[src/rtl/timer_counter.sv]
// Timer counting stage: clock prescaler, 64-bit up-counter and debug-halt
// handshake, fed by the timer register block.
module timer_counter #(
   parameter int CNT_W = 64,
   parameter int PRE_W = 8
) (
   input  logic             sys_clk,
   input  logic             sys_rst,
   input  logic             timer_en,
   input  logic             div_en,
   input  logic [3:0]       div_val,
   input  logic             halt_req,
   input  logic             dbg_mode,
   input  logic             counter_clear,
   input  logic [1:0]       counter_write_sel,
   input  logic [31:0]      counter_write_data,
   output logic [CNT_W-1:0] cnt_val,
   output logic             halt_ack_status
);

   localparam int LIM_W = PRE_W + 1;
   localparam int HALF  = CNT_W / 2;

   logic [CNT_W-1:0] cnt_q, cnt_d;
   logic [PRE_W-1:0] pre_q, pre_d;
   logic             halt_q, halt_d;

   logic [3:0]       div_sat;
   logic [LIM_W-1:0] limit;
   logic [LIM_W-1:0] pre_ext;
   logic             halted;
   logic             pre_active;
   logic             tick;
   logic             wr_any;

   // Division exponent saturated to the prescaler width, and the tick limit
   always_comb begin
      div_sat = div_val;
      if (div_val > 4'(PRE_W)) begin
         div_sat = 4'(PRE_W);
      end
      limit   = (LIM_W'(1) << div_sat) - LIM_W'(1);
      pre_ext = {1'b0, pre_q};
   end

   assign halted     = halt_q;
   assign pre_active = timer_en & div_en & ~halted;
   assign wr_any     = |counter_write_sel;

   // Prescaler next state and count tick; >= gives an immediate tick
   // when the limit is lowered below the current prescaler value
   always_comb begin
      pre_d = pre_q;
      tick  = 1'b0;
      if (halted) begin
         pre_d = pre_q;
         tick  = 1'b0;
      end else if (pre_active) begin
         if (pre_ext >= limit) begin
            tick  = 1'b1;
            pre_d = '0;
         end else begin
            pre_d = pre_q + PRE_W'(1);
         end
      end else begin
         pre_d = '0;
         tick  = timer_en & ~div_en;
      end
      if (counter_clear) begin
         pre_d = '0;
      end
   end

   // Counter next state: clear beats write, write beats tick
   always_comb begin
      cnt_d = cnt_q;
      if (counter_clear) begin
         cnt_d = '0;
      end else if (wr_any) begin
         if (counter_write_sel[0]) begin
            cnt_d[HALF-1:0] = counter_write_data;
         end
         if (counter_write_sel[1]) begin
            cnt_d[CNT_W-1:HALF] = counter_write_data;
         end
      end else if (tick) begin
         cnt_d = cnt_q + CNT_W'(1);
      end
   end

   // Halt acknowledge follows the qualified request with one cycle delay
   always_comb begin
      halt_d = halt_req & dbg_mode;
   end

   // State registers
   always_ff @(posedge sys_clk or posedge sys_rst) begin
      if (sys_rst) begin
         cnt_q  <= '0;
         pre_q  <= '0;
         halt_q <= 1'b0;
      end else begin
         cnt_q  <= cnt_d;
         pre_q  <= pre_d;
         halt_q <= halt_d;
      end
   end

   assign cnt_val         = cnt_q;
   assign halt_ack_status = halt_q;

endmodule

[config.mk]
export PLATFORM = ihp-sg13g2
export DESIGN_NAME = timer_counter
export DESIGN_NICKNAME = d
export VERILOG_FILES = /design/src/rtl/timer_counter.sv
export SDC_FILE = /design/constraint.sdc
export NUM_CORES = 1
export LEC_CHECK = 0
export ABC_AREA = 1
export BUFFER_PORTS_ARGS = -buffer_cell sg13g2_buf_1
export CAP_MARGIN = 30
export CELL_PAD_IN_SITES_DETAIL_PLACEMENT = 1
export CELL_PAD_IN_SITES_GLOBAL_PLACEMENT = 1
export CORE_MARGIN = 20
export CORE_UTILIZATION = 46
export DETAILED_ROUTE_END_ITERATION = 8
export PLACE_DENSITY = 0.86
export SETUP_SLACK_MARGIN = 0.2
export SLEW_MARGIN = 20
export SYNTH_ARGS = -nofsm -noshare
export SYNTH_HDL_FRONTEND = slang
export SYNTH_SLANG_ARGS = --single-unit
[constraint.sdc]
create_clock -name sys_clk -period 2.9 [get_ports sys_clk]
set_clock_uncertainty 0.1 [all_clocks]
set_input_delay 0.29 -clock sys_clk [delete_from_list [all_inputs] [get_ports sys_clk]]
set_output_delay 0.29 -clock sys_clk [all_outputs]
set_load 0.02 [all_outputs]
-- Word level (Yosys, flattened, before mapping)
Index checks and enable logic that the tools add are counted.
Widths: inputs -> output; s select.
- input port bits: 45
- word-level logic and storage cells: 36
- bits in registers: 73
- memory bits (read-only): 0
- memories kept: 0
- output and inout port bits: 65
- latch bits: 0
- RAM bits: 0
- reduce and logical (&&, ||, !) cells: 4
- add/subtract/negate cells: 3
- bitwise operators: 6
- multiplexer cells: 13
- equality and inequality tests: 3
- $lt $le $gt $ge: 2
- multipliers: 0
- shifts and indexed selects: 1
- divide/modulo/power cells: 0
- operator list (cell ; count):
    $mux 64 ; 3
    $add 64x1->64 const B ; 1
    $mux 32 ; 2
    $mux 8 ; 4
    $ge 8x9->1 ; 1
    $shl 1x4->9 const A ; 1
    $sub 9x2->9 const B ; 1
    $add 8x1->8 const B ; 1
    $ne 3x3->1 const B ; 2
    $and 1x1->1 ; 4
    $gt 4x4->1 const B ; 1
    $mux 4 ; 1
    $reduce_and 2->1 ; 2
    $mux 1 ; 3
    $reduce_bool 3->1 ; 1
    $ne 2x2->1 const B ; 1
    $not 1->1 ; 2
    $reduce_or 2->1 ; 1

-- Longest topological paths before layout
Gate-level depths: netlist of the first run.
- depth after elaboration: 11
- depth in mapped cells: 19
- gate-level depth less buffers: 18

-- Worst setup path after synthesis of the first run
OpenSTA, ideal clock, no wires.
- kind: reg2reg
- from: register cnt_q[1], in the netlist cnt_val[1]
- to: register cnt_q[60], in the netlist cnt_val[60]
- data required time: 2.677 ns
- slack: 0.883 ns
- stages on the path, launching flop included: 17
- setup time: 0.123 ns
- clock period less this slack: 2.017 ns
- buffers on the path: 2
- arrival time: 1.793 ns
- cells stage by stage: dfrbpq_1 > nand2_2 > nor2b_2 > nand3_1 > buf_4 > nor3_2 > nand4_1 > nor3_2 > nand4_1 > buf_4 > nor3_2 > nand3_1 > nor3_2 > nand2_1 > nand2_1 > nand3_1 > a21oi_1
- cells in the longest elaborated chain, start to end: 4
- ends and longest elaborated chain (item ; RTL line ; source):
    start, declared ; 24 ; logic [CNT_W-1:0] cnt_q, cnt_d;
    start signal, assigned ; 103 ; cnt_q <= cnt_d;
    $add 64x1->64 ; 87 ; cnt_d = cnt_q + CNT_W'(1);
    $mux 64 ; 86 ; end else if (tick) begin
    $mux 64 ; 79 ; end else if (wr_any) begin
    $mux 64 ; 77 ; if (counter_clear) begin
Every way passes these cells. The select of a mux whose other input is x is not followed.
A chain may end at the register's enable or synchronous reset.

-- Worst setup path in the final report of the first run
- from: register cnt_q[10], in the netlist cnt_val[10]
- to: register cnt_q[62], in the netlist cnt_val[62]
The elaborated chain is that of the path after synthesis.

==> flow_summary.yaml, run 1 <==
finish:
  regArea_mm2: 0.003576
  multi_input_area_mm2: 0.004168
  drive_gt1_frac: 0.04054
  final.fill_count: 1370
  area_growth_pct: 16.53
  final_nets: 854
  antenna_cells: 0
  fin_area_mm2: 0.009887
setup_path:
  crit_arrival_ns: 2.58
  worst_path_largest_cell_delay_ns: 0.24
  r2r_slack_ns: 0.42
  crit_path_cell_trace: "nand2_1 -> nor2_1 -> nand2_1 -> nor3_2 -> nand4_1 -> buf_2 -> nor3_2 -> nand4_1 -> buf_2 -> nor3_2 -> nand2_1 -> nor2b_2 -> nand3_1 -> o21ai_1 -> a22oi_1"
  critPathSlowestCell: "dfrbpq_1"
  worstPathMaxFanout: 5
  end_kind: "flip-flop"
  cp.required_ns: 3.00
  critPathKind: "flip-flop to flip-flop"
  start_kind: "flip-flop"
drt:
  drt_first_pass_iters: 5
  drt-initial-drc-count: 260
  route.detailed.drc: 0
  postRouteAntennaNets: 0
  totalWireLength_mm: 23.31
  wire_per_inst_um: 28.64
  via_per_inst: 6.275
  via_count: 5108
yosys:
  synth.area.top_cells: "dfrbpq_1 (42%), nand2_1 (8.7%), o21ai_1 (6.6%)"
  ys_top_cells_by_count: "nand2_1 (102), inv_1 (96), dfrbpq_1 (73), nor2_1 (65), o21ai_1 (62)"
  synth_comb_area_leader: "simple AND/OR/NAND/NOR gates"
  synthXorXnorAreaFrac: 0.003422
  synthSimpleGateAreaFrac: 0.2947
  synth_compound_area_frac: 0.1883
  synth_area_per_cell_um2: 12.91
  ys_seq_elements: 73
  synth_top_area_frac: 0.4216
  netlist_instances: 657
  synth_warnings: 1
  yosys.area.top_type: "dfrbpq_1"
  synth_fp_nets: 702
  ys_seq_area_frac: 0.4216
  synthMuxAreaShare: 0.004278
  synth_most_common_cell: "nand2_1"
  synth-main-ff-cell: "dfrbpq_1"
  synth_cell_types: 28
  syn_area_mm2: 0.008484
clock_tree:
  cts_tree: "built"
  clock_path_buffers: 2
  clk_latency_ns: 0.33
  numClockSinks: 73
  clockRootBuffer: "buf_4"
  cts-htree-levels: 4
  cts_buffers: 17
  path_clk_slew_ns: 0.04
worst_hold_path:
  hp-class: "input port to flip-flop"
timing:
  hold_viol_final: 0
  final.setup.worst_slack_ns: 0.4213
  period_needed_ns: 2.479
  tightest_slew_ns: 0.3544
  setup_violations: 0
  holdWs_ns: 0.05965
  fmax_mhz: 403.4
  fin_tns_setup_ns: 0
  rsz0062_at_grt: "no"
  slew_headroom: 0.8587
  maxSlewViolCount: 0
  drv_fanout: 1
  finalCritPeriodShare: 0.8547
die:
  rows: 35
  core-area_mm2: 0.01791
  dieHeight_um: 175.8
  nWellTaps: 0
  io_pins: 110
  initial_core_util: 0.4738
  die_x_um: 175.8
  die_area_mm2: 0.03091
pwr:
  ir_worst_vdd_uv: 2609
  leakagePower_nw: 444.1
  p_per_area_mw_per_mm2: 256.0
  totalPowerFinal_mw: 2.531
global_routing:
  antenna_found_initial: 0
  grt_usage: 0.1021
  grt_pass1_vias: 5173
  grt_max_degree: 17
  grt_pass1_wl_mm: 35.98
  grt-ovfl-total: 0
place:
  dp_slack_ns: 0.3542
  hpwl_mm: 19.20
  gp_congestion: 0.5375
  place_area_mm2: 0.009359
  port_buffers: 109
flow_run:
  maxCapViolations: 0
run_status:
  status: "finished, violations left"
  violations: "max-fanout violations"
==> layer usage <==
layer   routed length, um  share of wire  vias to the layer above  track usage
Metal1                  -              -                     2568            -
Metal2              12940           0.56                     2385       0.2781
Metal3               9449           0.41                      153       0.1460
Metal4                903          0.039                        2            0
Metal5                 18        0.00077                        -            0
==> metrics by stage <==
step | util | cells
after global routing | 0.5521 | 814
after global placement | 0.5226 | 781
after CTS | 0.5484 | 807
after floorplan | - | 657
after detailed placement | 0.5226 | 781
final | 0.5521 | 814
==> state kept, by name, indices dropped and copies added, names as in the netlist <==
signal / cells
halt_ack_status: 1
cnt_val: 64
pre_q: 8
==> area by class of cell <==
type,instances,share of cell area
flip-flops and latches,73,0.3617
multi-input cells,461,0.4215
repair buffers,157,0.1182
inverters,99,0.05506
clock inverters,7,0.003854
clock buffers,17,0.03964
==> worst max-delay path, delay by kind of cell, from the launching register on <==
kind                   cells  cell delay, ns
AO/OA/AOI/OAI              2            0.25
buffers and inverters      2            0.25
flip-flops                 1            0.24
AND/OR/NAND/NOR           11            1.49
==> cells by family after synthesis <==
logic type             Yosys count
AO/OA/AOI/OAI                  159
XOR/XNOR                         2
flip-flops                      73
AND/OR/NAND/NOR                298
buffers and inverters          123
multiplexers                     2
==> path summary, 6_finish.rpt <==
check / end / startpoint / cells after the start
hold reg to reg: pre_q[4] / pre_q[4] / 2
min in group asynchronous: halt_ack_status / sys_rst / 2
max in group asynchronous: cnt_val[60] / sys_rst / 4
hold / removal: cnt_val[52] / counter_write_data[20] / 3
setup reg to reg: cnt_val[62] / cnt_val[10] / 15
setup / recovery: cnt_val[62] / cnt_val[10] / 15
==> placed cells by master, fill, tap and decap left out, drive strengths merged <==
master / n
buf: 172
inv: 106
nand2: 105
dfrbpq: 73
nor2: 65
o21ai: 62
nand3: 40
a21oi: 38
a22oi: 34
nor2b: 25
nor3: 25
a21o: 23
nand2b: 12
nand4: 8
nor4: 6
nand3b: 5
and3: 4
and2: 2
a221oi: 2
xnor2: 2
mux2: 2
dlygate4sd3: 2
or2: 1
==> where the power goes <==
group          total [mW]  switching, mW  internal (mW)
Combinational       0.318          0.217          0.101
Sequential           1.51         0.0503           1.46
Clock               0.707          0.284          0.423
==> what timing repair did <==
item / in CTS / in global routing
setup buffers: 0 / 7
resized for setup: 0 / 1
endpoints found under the setup margin: 0 / 11
hold buffers: 2 / 0
hold endpoints to repair: 1 / 0
Note: power is estimated with default switching activity, not from simulation.
==> run 2: changes to the inputs <==
- PLACE_DENSITY: 0.86 -> not set
- PLACE_DENSITY_LB_ADDON: not set -> 0.15
==> run 2 against run 1 <==
The run still ends with max-fanout violations unresolved. Highest routed layer is now Metal4. Global-route usage is 0.29 points higher. Die area unchanged. Critical path depth is the same.
==> flow_summary.yaml, run 2 (synthesized netlist as in run 1, its figures left out) <==
run_status:
  status: "finished, violations left"
  violations: "max-fanout violations"
timing:
  hold_viol_final: 0
  tightest_slew_ns: 0.3868
  drv_fanout: 1
  final.setup.worst_slack_ns: 0.4405
  setup_violations: 0
  holdWs_ns: 0.07711
  period_needed_ns: 2.459
  fmax_mhz: 406.6
  fin_tns_setup_ns: 0
  slew_headroom: 0.8457
  rsz0062_at_grt: "no"
  maxSlewViolCount: 0
  finalCritPeriodShare: 0.8481
global_routing:
  grt_pass1_vias: 5303
  grt_max_degree: 17
  grt_usage: 0.1049
  antenna_found_initial: 0
  grt-ovfl-total: 0
  grt_pass1_wl_mm: 36.89
finish:
  area_growth_pct: 16.70
  final_nets: 856
  layout_common_cells: "buf_1 (155), inv_1 (103), nand2_1 (102), dfrbpq_1 (73), nor2_1 (65)"
  finish.utilization: 0.5529
  antenna_cells: 0
  largest_reg_flops: 64
  layout_commonest_cell: "buf_1"
  drive_gt1_frac: 0.03799
  final.fill_count: 1379
setup_path:
  worst_path_largest_cell_delay_ns: 0.25
  worstPathMaxFanout: 5
  crit_path_cell_trace: "nand2_1 -> nor2_1 -> nand2_1 -> nor3_2 -> nand4_1 -> buf_4 -> nor3_2 -> nand4_1 -> nor3_2 -> nand2_1 -> nor2b_2 -> nand3_1 -> nand2_1 -> nand3_1 -> a22oi_1"
  crit_arrival_ns: 2.57
  end_kind: "flip-flop"
  cp.required_ns: 3.01
  critPathKind: "flip-flop to flip-flop"
  start_kind: "flip-flop"
  critPathSlowestCell: "nand4_1"
  crit_top_cell: "nand2_1"
die:
  die_area_mm2: 0.03091
  nWellTaps: 0
  dieHeight_um: 175.8
  io_pins: 110
  initial_core_util: 0.4738
  die_x_um: 175.8
  rows: 35
  core-area_mm2: 0.01791
place:
  gp_congestion: 0.5318
  port_buffers: 109
  dp_slack_ns: 0.2753
  hpwl_mm: 19.60
clock_tree:
  cts_buffers: 17
  cts-htree-levels: 4
  cts_tree: "built"
  clockRootBuffer: "buf_4"
  clk_latency_ns: 0.34
  path_clk_slew_ns: 0.03
  numClockSinks: 73
  clock_path_buffers: 2
drt:
  drt_first_pass_iters: 4
  wire_per_inst_um: 29.31
  route.detailed.drc: 0
  drt-initial-drc-count: 204
  via_per_inst: 6.234
  totalWireLength_mm: 23.92
  postRouteAntennaNets: 0
  via_count: 5087
pwr:
  p_comb_frac: 0.125
  power_frac_seq: 0.589
  internal_power_mw: 1.980
  p_per_area_mw_per_mm2: 258.3
  ir_worst_vdd_uv: 7717
  leakagePower_nw: 446.3
  clkPwrFrac: 0.286
  p_sw_uw: 576.5
  swShare: 0.2254
flow_run:
  maxCapViolations: 0
worst_hold_path:
  hp-class: "input port to flip-flop"
## run 2: cell count changes in the layout (fill, tap and decap cells not counted)
cell and delta:
buf_4 +1, nor2_2 -1, buf_2 -2, buf_1 +3
nor2_1 +1
## run 2: power by group through the flow
stage,Combinational (mW),Sequential [mW],Clock (mW)
2_1_floorplan,0.146,1.56,0
6_report,0.321,1.51,0.731
5_1_grt,0.357,1.51,0.778
4_1_cts,0.325,1.51,0.737
3_3_place_gp,0.311,1.52,0
3_5_place_dp,0.319,1.52,0
## run 2: area by class of cell
class                      instances  area (um^2)  area share
multi-input combinational        461         4164      0.4206
sequential                        73         3576      0.3612
inverter                          99        544.3     0.05498
clock buffer                      17        391.9     0.03958
timing repair buffer             159         1187      0.1198
clock inverter                     7        38.10    0.003848
## run 2: routing by layer
metal,wire length [um],GRT usage,vias up
Metal5,0,0,-
Metal4,607,0.0002934,0
Metal3,10350,0.1595,104
Metal2,12960,0.2734,2414
Metal1,-,-,2569
## run 2: what timing repair did
item	CTS	global route
setup buffers	0	5
endpoints found under the hold margin	1	0
resized for setup	0	0
setup endpoints to repair	0	14
hold buffers	2	0
## run 2: critical path, delay by kind of cell (launching register included)
| family | cells | cell delay (ns) |
|---|---|---|
| AND/OR/NAND/NOR | 13 | 1.82 |
| buffers and inverters | 1 | 0.12 |
| flip-flops | 1 | 0.23 |
| AO/OA/AOI/OAI | 1 | 0.08 |
## run 2: path summary, 6_finish.rpt
check | from | end | slack, ns | cells past startpoint
setup reg to reg | cnt_val[10] | cnt_val[63] | 0.44 | 15
hold / removal | counter_write_data[26] | cnt_val[58] | 0.08 | 3
hold reg to reg | pre_q[4] | pre_q[4] | 0.22 | 2
min in group asynchronous | sys_rst | cnt_val[6] | 0.24 | 2
setup / recovery | cnt_val[10] | cnt_val[63] | 0.44 | 15
max in group asynchronous | sys_rst | cnt_val[27] | 1.94 | 4
## run 2: per-stage QoR
step,power [mW],cell area (um^2),std cells
4_1_cts,2.567,9850,811
6_report,2.557,9901,816
3_3_place_gp,1.827,9388,785
3_5_place_dp,1.838,9388,785
5_1_grt,2.649,9901,816
2_1_floorplan,1.701,8484,657
==> run 3: changes to the inputs <==
- ABC_AREA: 1 -> 0
- CORE_UTILIZATION: 46 -> 39
- clock period: 2.9 -> 2 ns (I/O delays scaled with it)
==> run 3 against run 2 <==
The run still ends with max-fanout violations unresolved. Final area up 17%. Sequential share of layout area down 5.3 points. Non-clock buffer count up 73.
==> flow_summary.yaml, run 3 <==
die:
  die_x_um: 194.6
  dieHeight_um: 194.6
  nWellTaps: 0
  rows: 40
  die_area_mm2: 0.03787
  io_pins: 110
  core-area_mm2: 0.02330
  initial_core_util: 0.4001
finish:
  largest_reg_flops: 64
  layout_commonest_cell: "buf_1"
  finish.utilization: 0.4991
  multi_input_area_mm2: 0.005135
  area_growth_pct: 24.76
  final_nets: 952
  layout_common_cells: "buf_1 (199), o21ai_1 (103), nand2_1 (66), dfrbpq_1 (66), inv_1 (55)"
  drive_gt1_frac: 0.09211
  stdcell_count: 912
  antenna_cells: 0
  regArea_mm2: 0.003589
  final.fill_count: 1720
  fin_area_mm2: 0.01163
clock_tree:
  cts_buffers: 17
  path_clk_slew_ns: 0.03
  cts-htree-levels: 4
  clk_latency_ns: 0.30
  cts_tree: "built"
  clockRootBuffer: "buf_8"
  clock_path_buffers: 2
  numClockSinks: 73
drt:
  postRouteAntennaNets: 0
  drt-initial-drc-count: 431
  totalWireLength_mm: 30.04
  via_per_inst: 6.674
  wl_metal3_mm: 13.43
  wire_per_inst_um: 32.94
  routed-wl-metal4_mm: 1.136
  via_count: 6087
  metal2Wirelength_mm: 15.47
  drt_first_pass_iters: 4
  route.detailed.drc: 0
yosys:
  netlist_instances: 703
  synth_cell_types: 35
  ys_top_cells_by_count: "o21ai_1 (103), dfrbpq_1 (73), nand2_1 (68), nor2_1 (54), a21oi_1 (50)"
  synth.area.top_cells: "dfrbpq_1 (38%), o21ai_1 (10%), nand2_1 (5.3%)"
  synth_fp_nets: 748
  synth_top_area_frac: 0.3838
  synth_most_common_cell: "o21ai_1"
  synth-main-ff-cell: "dfrbpq_1"
  synth_area_per_cell_um2: 13.26
  ys_seq_area_frac: 0.3838
  syn_area_mm2: 0.009321
  synth_warnings: 1
  yosys.area.top_type: "dfrbpq_1"
  ys_seq_elements: 73
global_routing:
  grt_pass1_wl_mm: 44.85
  antenna_found_initial: 0
  grt-ovfl-total: 0
  grt_max_degree: 17
  use_metal2: 0.2627
  grt_util_metal3: 0.1646
  grt_use_metal4: 0
  grt_usage: 0.1041
  grt_pass1_vias: 6111
  grt-busiest-layer: "Metal2"
setup_path:
  end_kind: "flip-flop"
  worstReg2RegStart: "cnt_val[41]"
  reg2reg_depth: 8
  crit_arrival_ns: 1.80
  cp.required_ns: 2.07
  startpoint: "cnt_val[41]"
  start_kind: "flip-flop"
  critPathKind: "flip-flop to flip-flop"
  worstPathMaxFanout: 6
timing:
  period_needed_ns: 1.726
  tightest_slew_ns: 0.3642
  fin_tns_setup_ns: 0
  finalCritPeriodShare: 0.8632
  maxSlewViolCount: 0
  holdWs_ns: 0.02049
  rsz0062_at_grt: "yes"
  hold_viol_final: 0
  setup_violations: 0
  drv_fanout: 1
  final.setup.worst_slack_ns: 0.2737
  fmax_mhz: 579.3
  slew_headroom: 0.8548
pwr:
  ir_worst_vdd_uv: 10150
  totalPowerFinal_mw: 4.473
  leakagePower_nw: 694.8
  p_per_area_mw_per_mm2: 384.7
place:
  port_buffers: 109
  dp_slack_ns: 0.06175
  dpl.cell_count: 859
  place_area_mm2: 0.01047
  gp_congestion: 0.5279
  hpwl_mm: 23.94
run_status:
  status: "finished, violations left"
  violations: "max-fanout violations"
worst_hold_path:
  hp-class: "input port to flip-flop"
  whs_path_depth: 3
  hold_path.startpoint: "counter_write_data[21]"
flow_run:
  maxCapViolations: 0
-- run 3: changes by cell type in the layout (fill, tap and decap cells not counted), sizes merged, moves of 15 or more --
cell   previous run  this run
nor2b            25         7
and2              2        23
a21oi            38        54
buf             174       246
inv             106        56
nand2           105        69
nand4             8        23
o21ai            62       103
-- run 3: metal layers --
metal | vias up | share of wire
Metal5 | - | 0.00027
Metal3 | 173 | 0.45
Metal1 | 2981 | -
Metal4 | 2 | 0.038
Metal2 | 2931 | 0.51
-- run 3: kinds of logic after synthesis --
logic type | Yosys count | share of synthesized area
xor gates and xnor gates | 1 | 0.001558
DFF | 73 | 0.3838
buffers and inverters | 96 | 0.07223
and+or+nand+nor | 306 | 0.2983
AOI/OAI and AO/OA | 226 | 0.2422
muxes | 1 | 0.001947
-- run 3: layout make-up --
class | instances | share of cell area
multi-input combinational | 534 | 0.4416
sequential | 73 | 0.3086
timing repair buffer | 232 | 0.1590
clock buffer | 17 | 0.06444
inverter | 49 | 0.02309
clock inverter | 7 | 0.003277
-- run 3: final timing paths --
check | end | slack [ns]
worst max-delay path | cnt_val[59] | 0.27
worst min register to register | pre_q[5] | 0.21
worst max register to register | cnt_val[59] | 0.27
worst min-delay path | cnt_val[53] | 0.02
min in group asynchronous | cnt_val[52] | 0.20
max in group asynchronous | cnt_val[36] | 1.15
-- run 3: power by group --
group / switching, mW / total, mW / internal [mW]
Combinational: 0.349 / 0.519 / 0.169
Clock: 0.543 / 1.75 / 1.21
Sequential: 0.0861 / 2.20 / 2.12
-- run 3: timing repair --
item                                    CTS  global route
setup buffers                             5            21
pin swaps                                 5            19
gates resized for setup                   2            21
endpoints found under the setup margin   23            53
hold buffers                              3             0
endpoints found under the hold margin     2             0
-- run 3: critical path, cell delays in order (launching register included) --
cell and delay, ns:
dfrbpq_1 0.24, and3_2 0.21, and4_1 0.25, nand4_1 0.12, buf_4 0.12, nor3_2 0.17
and2_2 0.17, and4_1 0.17, nor4_2 0.05
